## config.mk

```make
export PLATFORM = asap7
export DESIGN_NAME = pu_vector_sequencer_flat
export DESIGN_NICKNAME = d
export VERILOG_FILES = /design/src/rtl/pu_vector_sequencer_if.sv /design/src/rtl/pu_vector_sequencer.sv /design/src/flat_wrapper.sv
export SDC_FILE = /design/constraint.sdc
export NUM_CORES = 1
export LEC_CHECK = 0
export ABC_AREA = 1
export BUFFER_PORTS_ARGS = -buffer_cell BUFx4_ASAP7_75t_R
export CORE_UTILIZATION = 50
export CORNER = BC
export DETAILED_ROUTE_END_ITERATION = 12
export GPL_ROUTABILITY_DRIVEN = 1
export PLACE_DENSITY = 0.76
export SKIP_CTS_REPAIR_TIMING = 1
export SLEW_MARGIN = 20
export SYNTH_ARGS = -nofsm -noshare
export SYNTH_HDL_FRONTEND = slang
export SYNTH_SLANG_ARGS = --single-unit
```

## constraint.sdc

```tcl
# times in ps, capacitances in fF
create_clock -name clk -period 345 [get_ports clk]
set_clock_uncertainty 10 [all_clocks]
set_input_delay 17.25 -clock clk [delete_from_list [all_inputs] [get_ports clk]]
set_output_delay 17.25 -clock clk [all_outputs]
set_load 2 [all_outputs]
```

## src/rtl/pu_vector_sequencer_if.sv

```systemverilog
// Pixel-in / window-out handshake bundle for the img2col PU vector sequencer.
// slave = sequencer side, master = DMA / PU vector / MAC array side.
interface pu_vector_sequencer_if #(
  parameter int DATA_WIDTH  = 16,
  parameter int ADDRESS_NUM = 5
);
  logic                   go;
  logic                   abort;
  logic [DATA_WIDTH-1:0]  s_data;
  logic                   s_valid;
  logic                   s_ready;
  logic [5:0]             PU_No;
  logic [5:0]             round;
  logic [DATA_WIDTH-1:0]  new1;
  logic [ADDRESS_NUM-1:0] adrs_in1;
  logic [ADDRESS_NUM-1:0] adrs_in2;
  logic                   act;
  logic                   start;
  logic                   m_valid;
  logic                   m_ready;
  logic [5:0]             m_pu;
  logic                   m_last;
  logic                   busy;
  logic                   done;

  modport slave (
    input  go, abort, s_data, s_valid, m_ready,
    output s_ready, PU_No, round, new1, adrs_in1, adrs_in2,
    output act, start, m_valid, m_pu, m_last, busy, done
  );

  modport master (
    output go, abort, s_data, s_valid, m_ready,
    input  s_ready, PU_No, round, new1, adrs_in1, adrs_in2,
    input  act, start, m_valid, m_pu, m_last, busy, done
  );
endinterface

```

## src/rtl/pu_vector_sequencer.sv

```systemverilog
// img2col PU vector controller: loads pixels into PU slots per round,
// pulses start, then walks the output mux handing each PU window to the MACs.
module pu_vector_sequencer #(
  parameter int ROW         = 28,
  parameter int DATA_WIDTH  = 16,
  parameter int ADDRESS_NUM = 5,
  parameter int KERNEL      = 5,
  parameter int NUM_ROUNDS  = 24
) (
  input logic                  clk,
  input logic                  nrst,
  pu_vector_sequencer_if.slave bus
);

  localparam int WEIGHT_SIZE = KERNEL * KERNEL;
  localparam logic [5:0] LAST_PU  = 6'(ROW - 1);
  localparam logic [5:0] LAST_RND = 6'(NUM_ROUNDS - 1);
  localparam logic [ADDRESS_NUM-1:0] LAST_SLOT0 =
    ADDRESS_NUM'(WEIGHT_SIZE - 1);
  localparam logic [ADDRESS_NUM-1:0] LAST_SLOTN =
    ADDRESS_NUM'(KERNEL - 1);

  typedef enum logic [2:0] {
    S_IDLE,
    S_LOAD,
    S_START,
    S_SEL,
    S_PRES,
    S_DONE
  } state_t;

  state_t                 r_state;
  logic [5:0]             r_pu_cnt;
  logic [ADDRESS_NUM-1:0] r_slot_cnt;
  logic [5:0]             r_round;
  logic [5:0]             r_pu_no;
  logic [DATA_WIDTH-1:0]  r_new1;
  logic [ADDRESS_NUM-1:0] r_adrs;
  logic                   r_act;
  logic                   r_start;
  logic                   r_s_ready;
  logic                   r_m_valid;
  logic [5:0]             r_m_pu;
  logic                   r_m_last;
  logic                   r_busy;
  logic                   r_done;

  logic [ADDRESS_NUM-1:0] w_last_slot;
  logic                   w_beat;

  // Neighbour shift supplies all but one column after round 0
  assign w_last_slot = (r_round == '0) ? LAST_SLOT0 : LAST_SLOTN;
  assign w_beat      = (r_state == S_LOAD) && r_s_ready && bus.s_valid;

  always_ff @(posedge clk or negedge nrst) begin
    if (!nrst) begin
      r_state    <= S_IDLE;
      r_pu_cnt   <= '0;
      r_slot_cnt <= '0;
      r_round    <= '0;
      r_pu_no    <= '0;
      r_new1     <= '0;
      r_adrs     <= '0;
      r_act      <= 1'b0;
      r_start    <= 1'b0;
      r_s_ready  <= 1'b0;
      r_m_valid  <= 1'b0;
      r_m_pu     <= '0;
      r_m_last   <= 1'b0;
      r_busy     <= 1'b0;
      r_done     <= 1'b0;
    end else begin
      r_act   <= 1'b0;
      r_start <= 1'b0;
      r_done  <= 1'b0;
      if (bus.abort) begin
        r_state    <= S_IDLE;
        r_pu_cnt   <= '0;
        r_slot_cnt <= '0;
        r_round    <= '0;
        r_s_ready  <= 1'b0;
        r_m_valid  <= 1'b0;
        r_m_last   <= 1'b0;
        r_busy     <= 1'b0;
      end else begin
        unique case (r_state)
          S_IDLE: begin
            if (bus.go) begin
              r_state    <= S_LOAD;
              r_busy     <= 1'b1;
              r_s_ready  <= 1'b1;
              r_round    <= '0;
              r_pu_cnt   <= '0;
              r_slot_cnt <= '0;
            end
          end
          S_LOAD: begin
            if (w_beat) begin
              r_new1  <= bus.s_data;
              r_pu_no <= r_pu_cnt;
              r_adrs  <= r_slot_cnt;
              r_act   <= 1'b1;
              if (r_slot_cnt == w_last_slot) begin
                r_slot_cnt <= '0;
                if (r_pu_cnt == LAST_PU) begin
                  r_pu_cnt  <= '0;
                  r_s_ready <= 1'b0;
                  r_state   <= S_START;
                end else begin
                  r_pu_cnt <= r_pu_cnt + 6'd1;
                end
              end else begin
                r_slot_cnt <= r_slot_cnt + 1'b1;
              end
            end
          end
          S_START: begin
            r_start  <= 1'b1;
            r_pu_cnt <= '0;
            r_pu_no  <= '0;
            r_state  <= S_SEL;
          end
          S_SEL: begin
            r_m_valid <= 1'b1;
            r_m_pu    <= r_pu_cnt;
            r_m_last  <= (r_pu_cnt == LAST_PU) &&
                         (r_round == LAST_RND);
            r_state   <= S_PRES;
          end
          S_PRES: begin
            if (bus.m_ready) begin
              r_m_valid <= 1'b0;
              r_m_last  <= 1'b0;
              if (r_pu_cnt != LAST_PU) begin
                r_pu_cnt <= r_pu_cnt + 6'd1;
                r_pu_no  <= r_pu_cnt + 6'd1;
                r_state  <= S_SEL;
              end else if (r_round != LAST_RND) begin
                r_round    <= r_round + 6'd1;
                r_pu_cnt   <= '0;
                r_slot_cnt <= '0;
                r_s_ready  <= 1'b1;
                r_state    <= S_LOAD;
              end else begin
                r_done  <= 1'b1;
                r_state <= S_DONE;
              end
            end
          end
          S_DONE: begin
            r_busy  <= 1'b0;
            r_state <= S_IDLE;
          end
          default: r_state <= S_IDLE;
        endcase
      end
    end
  end

  assign bus.s_ready  = r_s_ready;
  assign bus.PU_No    = r_pu_no;
  assign bus.round    = r_round;
  assign bus.new1     = r_new1;
  assign bus.adrs_in1 = r_adrs;
  assign bus.adrs_in2 = r_adrs;
  assign bus.act      = r_act;
  assign bus.start    = r_start;
  assign bus.m_valid  = r_m_valid;
  assign bus.m_pu     = r_m_pu;
  assign bus.m_last   = r_m_last;
  assign bus.busy     = r_busy;
  assign bus.done     = r_done;

endmodule

```

## src/flat_wrapper.sv

```systemverilog
// flat-port wrapper written by rule: the top's interface ports become plain ports
module pu_vector_sequencer_flat 
#(
  parameter int ROW         = 28,
  parameter int DATA_WIDTH  = 16,
  parameter int ADDRESS_NUM = 5,
  parameter int KERNEL      = 5,
  parameter int NUM_ROUNDS  = 24
)
  (clk, nrst, bus_go, bus_abort, bus_s_data, bus_s_valid, bus_m_ready, bus_s_ready, bus_PU_No, bus_round, bus_new1, bus_adrs_in1, bus_adrs_in2, bus_act, bus_start, bus_m_valid, bus_m_pu, bus_m_last, bus_busy, bus_done);
  pu_vector_sequencer_if #(.DATA_WIDTH(DATA_WIDTH), .ADDRESS_NUM(ADDRESS_NUM)) bus_i ();
  input logic clk;
  input logic nrst;
  input wire logic [$bits(bus_i.go)-1:0] bus_go;
  input wire logic [$bits(bus_i.abort)-1:0] bus_abort;
  input wire logic [$bits(bus_i.s_data)-1:0] bus_s_data;
  input wire logic [$bits(bus_i.s_valid)-1:0] bus_s_valid;
  input wire logic [$bits(bus_i.m_ready)-1:0] bus_m_ready;
  output wire logic [$bits(bus_i.s_ready)-1:0] bus_s_ready;
  output wire logic [$bits(bus_i.PU_No)-1:0] bus_PU_No;
  output wire logic [$bits(bus_i.round)-1:0] bus_round;
  output wire logic [$bits(bus_i.new1)-1:0] bus_new1;
  output wire logic [$bits(bus_i.adrs_in1)-1:0] bus_adrs_in1;
  output wire logic [$bits(bus_i.adrs_in2)-1:0] bus_adrs_in2;
  output wire logic [$bits(bus_i.act)-1:0] bus_act;
  output wire logic [$bits(bus_i.start)-1:0] bus_start;
  output wire logic [$bits(bus_i.m_valid)-1:0] bus_m_valid;
  output wire logic [$bits(bus_i.m_pu)-1:0] bus_m_pu;
  output wire logic [$bits(bus_i.m_last)-1:0] bus_m_last;
  output wire logic [$bits(bus_i.busy)-1:0] bus_busy;
  output wire logic [$bits(bus_i.done)-1:0] bus_done;
  assign bus_i.go = bus_go;
  assign bus_i.abort = bus_abort;
  assign bus_i.s_data = bus_s_data;
  assign bus_i.s_valid = bus_s_valid;
  assign bus_i.m_ready = bus_m_ready;
  assign bus_s_ready = bus_i.s_ready;
  assign bus_PU_No = bus_i.PU_No;
  assign bus_round = bus_i.round;
  assign bus_new1 = bus_i.new1;
  assign bus_adrs_in1 = bus_i.adrs_in1;
  assign bus_adrs_in2 = bus_i.adrs_in2;
  assign bus_act = bus_i.act;
  assign bus_start = bus_i.start;
  assign bus_m_valid = bus_i.m_valid;
  assign bus_m_pu = bus_i.m_pu;
  assign bus_m_last = bus_i.m_last;
  assign bus_busy = bus_i.busy;
  assign bus_done = bus_i.done;
  pu_vector_sequencer #(.ROW(ROW), .DATA_WIDTH(DATA_WIDTH), .ADDRESS_NUM(ADDRESS_NUM), .KERNEL(KERNEL), .NUM_ROUNDS(NUM_ROUNDS)) u_core (.clk(clk), .nrst(nrst), .bus(bus_i));
endmodule
```

# Word level (Yosys, flattened, before mapping)
# Index checks and enable logic that the tools add are counted.
# word_totals
elab_cells	123
in_bits	22
regBits	60
# classes
n_bitwise	1
n_reduce_logical	21
muxes	62
addsub	3
eq_ne	21
# op_table
op	count
$mux 6	15
$mux 5	8
$mux 3	8
$pmux 6 s4	1
$mux 1	22
$pmux 6 s3	1
$ne 3x3->1 const B	5
$pmux 3 s5	1
$pmux 5 s3	1
$reduce_and 5->1	3
$add 6x1->6 const B	2
$eq 6x5->1 const B	2
$ne 6x5->1 const B	2
$pmux 6 s2	1
$reduce_and 6->1	2
$reduce_bool 3->1	4
$reduce_and 8->1	1
$eq 3x2->1 const B	2
$eq 3x3->1 const B	2
$logic_not 6->1	1
$ne 3x2->1 const B	2
$pmux 1 s2	3
$reduce_and 2->1	3
$add 5x1->5 const B	1
12 further kinds	15

# Logic depth before layout (Yosys ltp)
# Gate-level depths: netlist of run 1.
# logic_depth
ltp_word	7
depth_mapped	10
mapped_depth_nobuf	10

# Least setup slack after synthesis of run 1
# Ideal clock, no wire load.
# synth_path
kind	register -> register
startpoint	register u_core.r_state[0]
endpoint	register u_core.r_state[2]
n_path_buf	0
setup_time_ps	15.1
arrival_time_ps	206.7
path_slack_ps	113.1
path_stages_with_launch	8
synth_period_minus_slack_ps	231.9
cell_sequence	DFFASRHQNx1 > NAND2x2 > NOR3x1 > OAI21x1 > OAI21x1 > AOI21x1 > NAND2x2 > OAI21x1
# synth_between
elab_chain_len	5
# synth_lines
item	line	source
start, declared	pu_vector_sequencer.sv:32	state_t r_state;
start signal, assigned	pu_vector_sequencer.sv:57	r_state <= S_IDLE;
start signal, assigned	pu_vector_sequencer.sv:77	r_state <= S_IDLE;
start signal, assigned	pu_vector_sequencer.sv:89	r_state <= S_LOAD;
$eq 3x1->1	pu_vector_sequencer.sv:53, pu_vector_sequencer.sv:86	
$logic_and 1x1->1 (2 in series)	pu_vector_sequencer.sv:53	assign w_beat = (r_state == S_LOAD) && r_s_ready && bus.s_valid;
$ne 3x2->1 (no line)	n/a	
$reduce_and 5->1 (no line)	n/a	
# Parallel ways exist; a longest one is shown, timed or not.
# A chain may end at the register's enable or synchronous reset.

# Worst setup path after layout of run 1
# layout_path
startpoint	register u_core.r_state[1]
endpoint	register u_core.r_state[0]
# The elaborated chain is that of the path after synthesis.

==> impl_summary.md, run 1 <==
Outcome
The flow ran to the end, and the final reports show no timing, DRC or antenna violations.

CTS
The clock reaches the later pin of the worst-skew pair after 47 ps. The H-tree depth reported by CTS is 3. The deepest clock path buffer count is 2. The CTS tree is built. The register clock-pin slew on the reported worst setup and hold paths is approximately 26 ps. Clock tree synthesis inserted a total of 9 buffers. In this run the clock root is driven by a BUFx2_ASAP7_75t_R.

CTS saw 60 sinks.

Layout
The finished cells cover 67.3 um2. The final layout net count is 588. The number of diodes added for antenna fixing is 0. The final cell count without fillers is 645.

The fraction of final layout cells with drive strength greater than 1 is 0.299. The signed area change from the synthesized netlist to the final layout is 29.7%.

Synth
Ranked by total cell area, the synthesized netlist is headed by DFFASRHQNx1_ASAP7_75t_R 44%, NAND2x1_ASAP7_75t_R 7.6%, INVx1_ASAP7_75t_R 6.8%. The synthesized design spends more area on one cell type than any other, namely DFFASRHQNx1_ASAP7_75t_R. The predominant post-synthesis flop cell is DFFASRHQNx1_ASAP7_75t_R. The average cell area after synthesis is roughly 0.13 um2. The total of flip-flops plus latches after synthesis is 60. After synthesis, the share of flip-flops with an asynchronous set or reset is 1.00.

By count the netlist is led by 81 x INVx1_ASAP7_75t_R, 60 x DFFASRHQNx1_ASAP7_75t_R, 45 x NAND2x1_ASAP7_75t_R, 39 x AO21x1_ASAP7_75t_R, 36 x NOR2x1_ASAP7_75t_R. The post-synthesis sequential area ratio is 0.438. For this run, the number of Yosys warnings is 1. The number of standard cells after synthesis is 398. The share of synthesized area in the top cell type comes to 0.438.

The most repeated cell in the gate-level netlist after synthesis is INVx1_ASAP7_75t_R. The synthesized netlist occupies a cell area of 51.9 um2. The number of different library cells in the post-synthesis netlist is 30.

Timing
The final hold violation count is 0. Setup repair after global routing left no endpoint under its margin. Derived from the worst setup path, the maximum achievable clock frequency is 3580 MHz. The final hold slack is 7.19 ps. For the final routed database, the setup TNS stands at 0 ps. At the pin with the least slew margin, the transition time is roughly 200 ps. The headroom to the max-slew limit is 0.368. The worst path in the final design needs a cycle of 279 ps, including I/O delays and setup.

In the finished design, the share of the clock period the worst path needs comes to 0.810. Setup violations remaining at the end of the flow were counted as 0. The number of pins with negative max-slew slack in the final report is 0.

Drt
The final routed wire length divided by cell count is 1.55 um. Dividing the detail-routed via count by the number of cells gives 6.02. The iteration count of the initial detailed-routing pass is 3. For this run, design rule violations remaining after detail routing come to 0. For this block, the routed nets add up to 999 um of wire.

The detailed router's first-iteration violation count is 100. The vias after detailed routing is a little under 4,000. The count of antenna-violating nets left after detailed routing is 0.

Pwr
Of the total power, the clock network draws 0.162. Across the VDD grid, the largest voltage drop is 7890 uV. The power after layout is around 1.1 mW. The sequential share of power is 0.310. The total power per unit cell area is 16,500 nW/um2.

The leakage component of the power is 34.1 nW. The combinational power share is 0.527. The internal power is 0.621 mW.

The switching fraction of total power is 0.439. The analysis attributes to net switching a power of 0.486 mW.

Placed design
Summing all placed instances gives a cell area of 62.9 um2. The total half-perimeter wirelength after legalization and detailed placement is about 740 um. Including well taps, the total number of placed cells is 589. The quantity of I/O buffers inserted on ports is 72. The global placement routability congestion is 0.536.

Global routing
In the global route stage, overall resource usage came out at 0.0814. The global-route wire length before repair is 1590 um. The number of global-route vias before repair is 3,400. Global routing finished with a remaining overflow of 0. Entering global routing, the biggest net connects 61 pins.

Worst hold path
The worst hold-check path type is in2reg. The number of cells on the worst hold path is 3.

Worst setup path
For the worst setup path, the data arrival time is 306 ps. The data required time of the worst path is between 300 and 400 ps. STA classifies the critical path startpoint as a flop. The number of cells on the worst reg-to-reg path is 11. The category of the most critical setup path is reg2reg. The sort of element at the end of the critical path is a flop.

The maximum net fanout on the critical path is 25.

Floorplanning
In this run the count of I/O pins placed on the die edge is 73. For this configuration, the core starts out at a cell density of 0.512. After floorplanning, the core was sized to cover 101 um2.

The die covers 149 um2. The die outline width is about 12 um. Measured along the y axis, the die boundary spans 12.2 um. The count of standard-cell rows is 37.

Run
The tool flagged a number of max-cap violations equal to 0.
==> area by class of cell <==
cell class | instances | area [um2]
fillers | 555 | 34.1
tie cells | 60 | 2.62
flip-flops and latches | 60 | 22.7
clock inverters | 6 | 0.569
well taps | 74 | 2.16
multi-input cells | 236 | 24.1
clock buffers | 10 | 0.889
inverters | 86 | 3.88
repair buffers | 113 | 10.4
==> flip-flops by register name, indices dropped and copies added, names as in the netlist <==
register and cells:
u_core.bus.new1 16, u_core.bus.PU_No 6, u_core.bus.m_pu 6, u_core.bus.round 6, u_core.r_pu_cnt 6, u_core.bus.adrs_in1 5
u_core.r_slot_cnt 5, u_core.r_state 3, u_core.bus.act 1, u_core.bus.busy 1, u_core.bus.done 1, u_core.bus.m_last 1
u_core.bus.m_valid 1, u_core.bus.s_ready 1, u_core.bus.start 1
==> metal layers <==
metal	wire, um	track usage	vias up
M3	488	0.156	213
M2	358	0.183	2092
M4	95	0.0273	62
M1	-	-	1514
M7	0	0	-
M5	56	0.0357	2
M6	0	0	0
==> cells by family after synthesis <==
logic type	count (synthesis)	synth area share
and+or+nand+nor	141	0.266
buffers and inverters	101	0.0969
AOI/OAI and AO/OA	87	0.174
DFF	60	0.438
xor gates and xnor gates	8	0.0247
other	1	0.000843
==> per-stage QoR <==
stage               worst slack [ps]   util
floorplan                        113      -
global placement                79.5  0.620
detailed placement              73.8  0.620
CTS                             70.8  0.635
global route                    54.0  0.664
finish                          65.7  0.664
==> worst max-delay path, cell delays in order, from the launching register on <==
cell	delay, ps
DFFASRHQNx1_ASAP7_75t_R	56
INVx3_ASAP7_75t_R	11
NOR2x2_ASAP7_75t_R	12
NAND2x2_ASAP7_75t_R	14
NOR2x2_ASAP7_75t_R	38
INVx2_ASAP7_75t_R	10
OAI21x1_ASAP7_75t_R	29
INVx1_ASAP7_75t_R	18
NAND2x2_ASAP7_75t_R	25
NOR2x1_ASAP7_75t_R	13
AOI21x1_ASAP7_75t_R	10
BUFx2_ASAP7_75t_R	14
==> final timing paths <==
path                                      start              endpoint  slack (ps)
setup / recovery              u_core.r_state[1]     u_core.r_state[0]          66
hold / removal                           bus_go       u_core.bus.busy           7
setup reg to reg              u_core.r_state[1]     u_core.r_state[0]          66
hold reg to reg            u_core.r_slot_cnt[1]  u_core.r_slot_cnt[1]          36
max in group asynchronous                  nrst    u_core.bus.new1[3]         257
min in group asynchronous                  nrst   u_core.bus.PU_No[5]          21
==> cell usage in the layout (no fill, tap or decap), types with 3 or more instances in the layout <==
cell                      n
INVx5_ASAP7_75t_R         4
TIEHIx1_ASAP7_75t_R      60
AOI21x1_ASAP7_75t_R       9
INVx1_ASAP7_75t_R        81
AO21x1_ASAP7_75t_R       39
OAI21x1_ASAP7_75t_R      24
INVx2_ASAP7_75t_R         3
XOR2x2_ASAP7_75t_R        8
DFFASRHQNx1_ASAP7_75t_R  60
AND3x1_ASAP7_75t_R       28
NOR3x1_ASAP7_75t_R        3
AND2x2_ASAP7_75t_R        8
NOR2x2_ASAP7_75t_R        4
BUFx4_ASAP7_75t_R        72
NAND2x1_ASAP7_75t_R      45
NAND3x1_ASAP7_75t_R       9
NAND2x2_ASAP7_75t_R       5
BUFx2_ASAP7_75t_R        49
NOR2x1_ASAP7_75t_R       36
OA21x2_ASAP7_75t_R        7
==> power by group through the flow <==
stage | Combinational (mW) | Sequential, mW | Clock (mW)
after CTS | 0.572 | 0.344 | 0.183
after floorplan | 0.423 | 0.346 | 0
final | 0.584 | 0.344 | 0.180
after global routing | 0.611 | 0.348 | 0.192
after global placement | 0.566 | 0.350 | 0
after detailed placement | 0.571 | 0.351 | 0
Note: power is estimated with default switching activity, not from simulation.
==> run 2: changes to the inputs <==
Clock period 345 ps to 260 ps, I/O delays scaled along.
==> run 2 against run 1 <==
  * Non-clock buffer count is 7 higher
  * Cell area grew 0.93%
  * Sequential power rose by 33%
  * Sequential share of layout area shrank 0.31 points
  * Clock-buffer cell count increased by 3
  * Critical path type unchanged
  * Cell count up 1.1%
  * First-iteration DRC count is 37% lower
  * Critical endpoint is now u_core.bus.PU_No[4]
  * Clock power is 35% higher
  * Core utilization up 0.62 points
==> impl_summary.md, run 2 (synthesized netlist as in run 1, its figures left out) <==
Worst setup path
The count of buffer and inverter cells on the critical path is 1 (-3). The worst setup path is launched from a flop. The data required time of the worst path came to 282 ps (-90 ps). STA classifies the critical path endpoint as a flop. The register-to-register setup slack is 11 ps (-54 ps). Walking the worst path, the cells encountered are INVx3 > NOR2x2 > NAND2x2 > NOR2x2 > NAND2x2 > AOI21x1 > NAND2x1 > OA21x2. The critical path arrival came to 270 ps (-35 ps).

The kind of cell with the highest combined delay along the critical path is simple AND/OR/NAND/NOR gates. The maximum net fanout on the critical path is 12 (-52%). The critical path in this run is classified as reg2reg. The delay of the slowest critical-path stage is 56 ps (about the same). The largest individual stage delay along the critical path comes from the cell DFFASRHQNx1_ASAP7_75t_R.

Global routing
The number of global-route vias before repair is 3,515 (+3.4%). The global-route wire length before repair is 1600 um (+0.76%). The global-route total usage across every layer is 0.0825 (+0.00115). The pin count of the biggest net entering global routing is 61 (unchanged). The total global routing overflow is 0 (unchanged).

CTS
The H-tree depth reported by CTS was 3 (unchanged). The deepest clock path buffer count is 2 (unchanged). The CTS tree is built. The later-pin clock latency in the skew report is 46 ps (about the same). The register clock-pin slew on the reported worst setup and hold paths came to 23 ps (-3 ps). The clock net sink count is 60 (unchanged). The number of clock buffers inserted by TritonCTS was 9 (unchanged).

The cell sitting at the root of the clock tree is a BUFx2_ASAP7_75t_R.

Timing
The number of pins with negative max-slew slack in the final report was 0 (unchanged). The headroom to the max-slew limit came to 0.353 (-0.0150). The final hold violation count is 0 (unchanged). The final count of negative-setup-slack endpoints was 0 (unchanged). The slew at the pin closest to its max-slew limit was 207 ps (+4.80 ps). The achievable frequency was 4020 MHz (+12%). The total negative slack for setup checks was 0 ps (unchanged). Setup repair after global routing left no endpoint under its margin.

The post-layout minimum cycle time is 249 ps (-30.5 ps). The share of the cycle needed by the critical path after routing was 0.957 (+0.147).

Layout
The number of flip-flops under the largest register name was 16 (unchanged). The signed area change from the synthesized netlist to the final layout is 30.9%. Leaving out fill and tap cells, the most frequent cells in the layout are 81 x INVx1_ASAP7_75t_R, 72 x BUFx4_ASAP7_75t_R, 60 x DFFASRHQNx1_ASAP7_75t_R, 60 x TIEHIx1_ASAP7_75t_R, 52 x BUFx2_ASAP7_75t_R.

The fill cell instance count of the final layout is 528 (-4.9%). The fraction of final layout cells with drive strength greater than 1 is 0.308 (+0.00848). The number of diodes added for antenna fixing is 0 (unchanged).

The final layout net count is 595 (+1.2%). The post-route cell area is 67.9 um2 (+0.93%). Leaving out fill and tap cells, the most frequent cell in the layout is INVx1_ASAP7_75t_R.

Worst hold path
The min-delay analysis places its worst path in the category in2reg.

Pwr
The power after layout is 1.48 mW (+34%). The maximum vdd ir drop is 9920 uV (+26%). The total power per unit cell area was 21,800 nW/um2 (+33%). The leakage component of the power is 34.7 nW (+1.8%).

Run
The total of max-cap violations is 0 (unchanged).

Placed design
The total half-perimeter wirelength after legalization and detailed placement came to 744 um (+0.51%). The global placement routability congestion is 0.536 (+0.13%). The quantity of I/O buffers inserted on ports is 72 (unchanged). The instance area at placement was 63.5 um2 (+0.83%).

Drt
The final routed wire length divided by cell count came to 1.55 um (-0.18%). The vias after detailed routing is 3,880 (-0.077%). The detailed-route DRC error count is 0 (unchanged). The mean number of vias per cell is 5.95 (-1.2%). The iteration count of the initial detailed-routing pass is 3 (unchanged).

The detailed router's first-iteration violation count came to 63 (-37%). The aggregate routed wire length was 1010 um (+0.90%). The count of antenna-violating nets left after detailed routing is 0 (unchanged).

Floorplanning
The I/O pin count is 73 (unchanged). The count of standard-cell rows is 37 (unchanged). The effective utilization at floorplan was 0.512 (unchanged). The area of the core is 101 um2 (unchanged). The die outline width is 12.2 um (unchanged). The die boundary height came to 12.2 um (unchanged). The full die area is 149 um2 (unchanged).

Outcome
The run finished with clean final reports.
==> run 2: cell types whose count changed in the layout (fill, tap and decap cells not counted) <==
| cell | change |
|---|---|
| BUFx2_ASAP7_75t_R | +3 |
| BUFx12_ASAP7_75t_R | +1 |
| BUFx3_ASAP7_75t_R | +6 |
| INVx4_ASAP7_75t_R | -1 |
| INVx5_ASAP7_75t_R | -4 |
| INVx3_ASAP7_75t_R | +2 |
==> run 2: layout make-up <==
cell class	count	area (um2)	share of cell area
Multi-Input combinational cell	236	24.1	0.355
Clock buffer	13	1.27	0.0187
Timing Repair Buffer	120	10.9	0.161
Tie cell	60	2.62	0.0386
Inverter	86	3.88	0.0571
Tap cell	74	2.16	0.0318
Clock inverter	3	0.219	0.00322
Sequential cell	60	22.7	0.335
==> run 2: per-layer routing <==
metal  wire length [um]  share of wire  GRT usage
M7                    0              0          0
M6                    0              0          0
M2                  361           0.36      0.182
M3                  505           0.50      0.161
M5                   52          0.052     0.0379
M4                   88          0.087     0.0267
==> run 2: final timing paths <==
| kind | cells past startpoint | from | to |
|---|---|---|---|
| min in group asynchronous | 3 | nrst | u_core.bus.PU_No[4] |
| setup / recovery | 8 | u_core.r_state[1] | u_core.bus.PU_No[4] |
| max in group asynchronous | 3 | nrst | u_core.bus.s_ready |
| setup reg to reg | 8 | u_core.r_state[1] | u_core.bus.PU_No[4] |
| hold reg to reg | 1 | u_core.r_slot_cnt[1] | u_core.r_slot_cnt[1] |
| hold / removal | 5 | bus_s_data[7] | u_core.bus.new1[7] |
==> run 2: tightest hold or removal path: stages <==
cell                delay (ps)
BUFx2_ASAP7_75t_R           10
BUFx4_ASAP7_75t_R           17
BUFx2_ASAP7_75t_R           12
AND3x1_ASAP7_75t_R          10
AO21x1_ASAP7_75t_R          12
==> run 2: metrics by stage <==
stage	instances	setup WS, ps	hold slack [ps]	util
floorplan	457	28.1	-13.9	-
global placement	595	22.7	22.3	0.626
detailed placement	595	17.1	22.1	0.626
CTS	611	12.7	-29.1	0.640
global route	652	4.40	2.27	0.670
finish	652	11.2	5.30	0.670
==> run 2: where the power goes <==
part           internal, mW  switching (mW)
clock network         0.113           0.129
registers             0.401          0.0558
logic                 0.340           0.443
==> run 3: changes to the inputs <==
Settings changed: CORE_UTILIZATION 50 to 40, GPL_ROUTABILITY_DRIVEN 1 to default, PLACE_DENSITY 0.76 to 0.64.
==> run 3 against run 2 <==
  * Cell count is 1.5% higher
  * Combinational power hardly changed
  * Sequential power hardly changed
  * Clock-buffer cell count stayed put
  * Global-route usage is 1.3 points lower
  * Worst hold slack worse by 3.0 ps
  * Largest cell class unchanged
  * Setup slack better by 5.8 ps
  * Non-clock buffer count is 4 higher
  * Die area is 21% higher
  * Cell area is 0.90% higher
  * Power is 1.1% higher
  * Register-to-register slack better by 6 ps
==> impl_summary.md, run 3 (synthesized netlist as in run 1, its figures left out) <==
Layout
The final core utilization is 0.546 (-0.124). The multi-input combinational cell area is 24.1 um2 (unchanged). The area growth from synthesis to layout is 32.1%. The fill cell instance count of the final layout is 693 (+31%). The number of flip-flops under the largest register name is 16 (unchanged). The flip-flop and latch area is 22.7 um2 (unchanged). The post-route cell area came to 68.5 um2 (+0.90%). The final layout net count is 599 (+0.67%). The number of diodes added for antenna fixing is 0 (unchanged).

The library cells used most frequently in the layout, excluding fill and tap cells, are 81 x INVx1_ASAP7_75t_R, 81 x BUFx4_ASAP7_75t_R, 60 x DFFASRHQNx1_ASAP7_75t_R, 60 x TIEHIx1_ASAP7_75t_R, 46 x BUFx2_ASAP7_75t_R. The fraction of final layout cells with drive strength greater than 1 is 0.310 (+0.00239).

Pwr
The share of total power in the clock network came to 0.173 (+0.009). The total power per unit cell area is 21,900 nW/um2 (+0.23%). The switching component of the power is 0.618 mW (-1.6%). The sequential share of power is 0.306 (-0.002). The power after layout is 1.50 mW (+1.1%). The internal power was 0.881 mW (+3.2%).

The switching fraction of total power came to 0.412 (-0.0116). The leakage component of the power came to 35.1 nW (+1.2%). The combinational power share is 0.521 (-0.007).

The maximum vdd ir drop is 6680 uV (-33%).

Floorplanning
The area of the core was 126 um2 (+24%). The I/O pin count is 73 (unchanged). The count of standard-cell rows came to 41 (+11%).

The die outline width came to 13.4 um (+9.9%). The full die area is 179 um2 (+21%). The die boundary height is 13.4 um (+9.9%). The effective utilization at floorplan came to 0.413 (-0.0983).

Worst setup path
Walking the worst path, the cells encountered are NAND2x2 > NOR3x1 > OAI21x1 > INVx1 > NOR2x1 > NAND2x1 > OA21x2 > NOR2x1. The delay of the slowest critical-path stage is 59 ps (+3 ps). The critical path arrival is 265 ps (-6 ps). Tracing the worst setup path back leads to its startpoint at u_core.r_state[0].

The critical-path cell with the highest stage delay is DFFASRHQNx1_ASAP7_75t_R. STA classifies the critical path endpoint as a flop. The data required time of the worst path was 282 ps (about the same). The maximum net fanout on the critical path is 11 (-1). The worst setup path is launched from a flop. The count of buffer and inverter cells on the critical path is 1 (unchanged). The cell that appears most often on the critical path is NOR2x1_ASAP7_75t_R. The startpoint identified for the worst register-to-register timing path is u_core.r_state[0]. The worst setup path is of the reg2reg kind. Among cell families on the critical path, the largest total delay comes from simple AND/OR/NAND/NOR gates.

Global routing
The global-route wire length before repair is 1610 um (+0.31%). The pin count of the biggest net entering global routing is 61 (unchanged). The global-route total usage across every layer is 0.0698 (-0.0127). The total global routing overflow is 0 (unchanged). The number of global-route vias before repair was 3,419 (-2.7%).

Drt
The iteration count of the initial detailed-routing pass is 4 (+1). The detailed router's first-iteration violation count is 89 (+41%). The count of antenna-violating nets left after detailed routing is 0 (unchanged). The aggregate routed wire length came to 1030 um (+1.8%). The mean number of vias per cell was 5.78 (-2.9%). The final routed wire length divided by cell count is 1.55 um (+0.25%).

The vias after detailed routing is 3,826 (-1.4%). The detailed-route DRC error count came to 0 (unchanged).

CTS
The later-pin clock latency in the skew report is 46 ps (about the same). The register clock-pin slew on the reported worst setup and hold paths is 14 ps (-9 ps). The deepest clock path buffer count is 2 (unchanged). The clock tree root buffer cell is BUFx4_ASAP7_75t_R.

The clock net sink count is 60 (unchanged). The number of clock buffers inserted by TritonCTS is 9 (unchanged). The CTS tree is built. The H-tree depth reported by CTS is 3 (unchanged).

Worst hold path
The worst hold-check path type is in2async.

Placed design
The total half-perimeter wirelength after legalization and detailed placement is 750 um (+0.86%). The instance area at placement is 63.8 um2 (+0.51%). The global placement routability congestion is 0.565 (+5.4%). The quantity of I/O buffers inserted on ports came to 72 (unchanged).

Timing
The number of pins with negative max-slew slack in the final report is 0 (unchanged). The final hold slack is 2.27 ps (-3.03 ps). The final count of negative-setup-slack endpoints is 0 (unchanged). The slew at the pin closest to its max-slew limit was 135 ps (-71.9 ps). The share of the cycle needed by the critical path after routing came to 0.934 (-0.0225). Setup repair after global routing left no endpoint under its margin. The total negative slack for setup checks is 0 ps (unchanged). The achievable frequency was 4120 MHz (+2.4%).

The final hold violation count came to 0 (unchanged). The headroom to the max-slew limit came to 0.577 (+0.225). The post-layout minimum cycle time is 243 ps (-5.84 ps).

Outcome
The run finished with clean final reports.

Run
The total of max-cap violations is 0 (unchanged).
## run 3: cell types whose count changed in the layout (fill, tap and decap cells not counted)
cell / previous run / this run
BUFx4_ASAP7_75t_R: 72 / 81
BUFx2_ASAP7_75t_R: 52 / 46
INVx3_ASAP7_75t_R: 4 / 1
BUFx12_ASAP7_75t_R: 2 / 1
BUFx3_ASAP7_75t_R: 7 / 8
BUFx8_ASAP7_75t_R: 0 / 1
INVx4_ASAP7_75t_R: 1 / 2
## run 3: power groups by stage
stage	registers (mW)	logic [mW]	clock network [mW]
global route	0.465	0.819	0.275
detailed placement	0.466	0.767	0
global placement	0.465	0.763	0
finish	0.458	0.781	0.259
CTS	0.459	0.769	0.264
floorplan	0.460	0.562	0
## run 3: metrics by stage
step                      std cells  setup WS, ps
final                           662          17.1
after floorplan                 457          28.1
after detailed placement        604          20.8
after global placement          604          23.1
after CTS                       618          17.7
after global routing            662          7.35
## run 3: final timing paths
kind,to,slack [ps],cells past startpoint
setup / recovery,u_core.bus.round[3],17,8
hold / removal,u_core.bus.m_last,2,5
setup reg to reg,u_core.bus.round[3],17,8
hold reg to reg,u_core.r_slot_cnt[1],36,1
max in group asynchronous,u_core.bus.adrs_in1[2],159,6
min in group clk,u_core.bus.busy,6,3
## run 3: tightest hold or removal path, delay by kind of cell
family	cells	cell delay [ps]
buffers and inverters	5	65
## run 3: cell type report
type / count / area share
clock buffers: 13 / 0.0215
clock inverters: 1 / 0.00128
inverters: 86 / 0.0566
multi-input cells: 236 / 0.351
flip-flops and latches: 60 / 0.332
well taps: 82 / 0.0349
tie cells: 60 / 0.0383
repair buffers: 124 / 0.164
## run 3: per-layer routing
| metal | wire length, um | vias to the layer above | GRT usage |
|---|---|---|---|
| M7 | 0 | - | 0 |
| M6 | 0 | 0 | 0 |
| M5 | 45 | 0 | 0.0249 |
| M4 | 72 | 56 | 0.0214 |
| M3 | 503 | 187 | 0.138 |
| M2 | 405 | 2049 | 0.158 |
| M1 | - | 1534 | - |
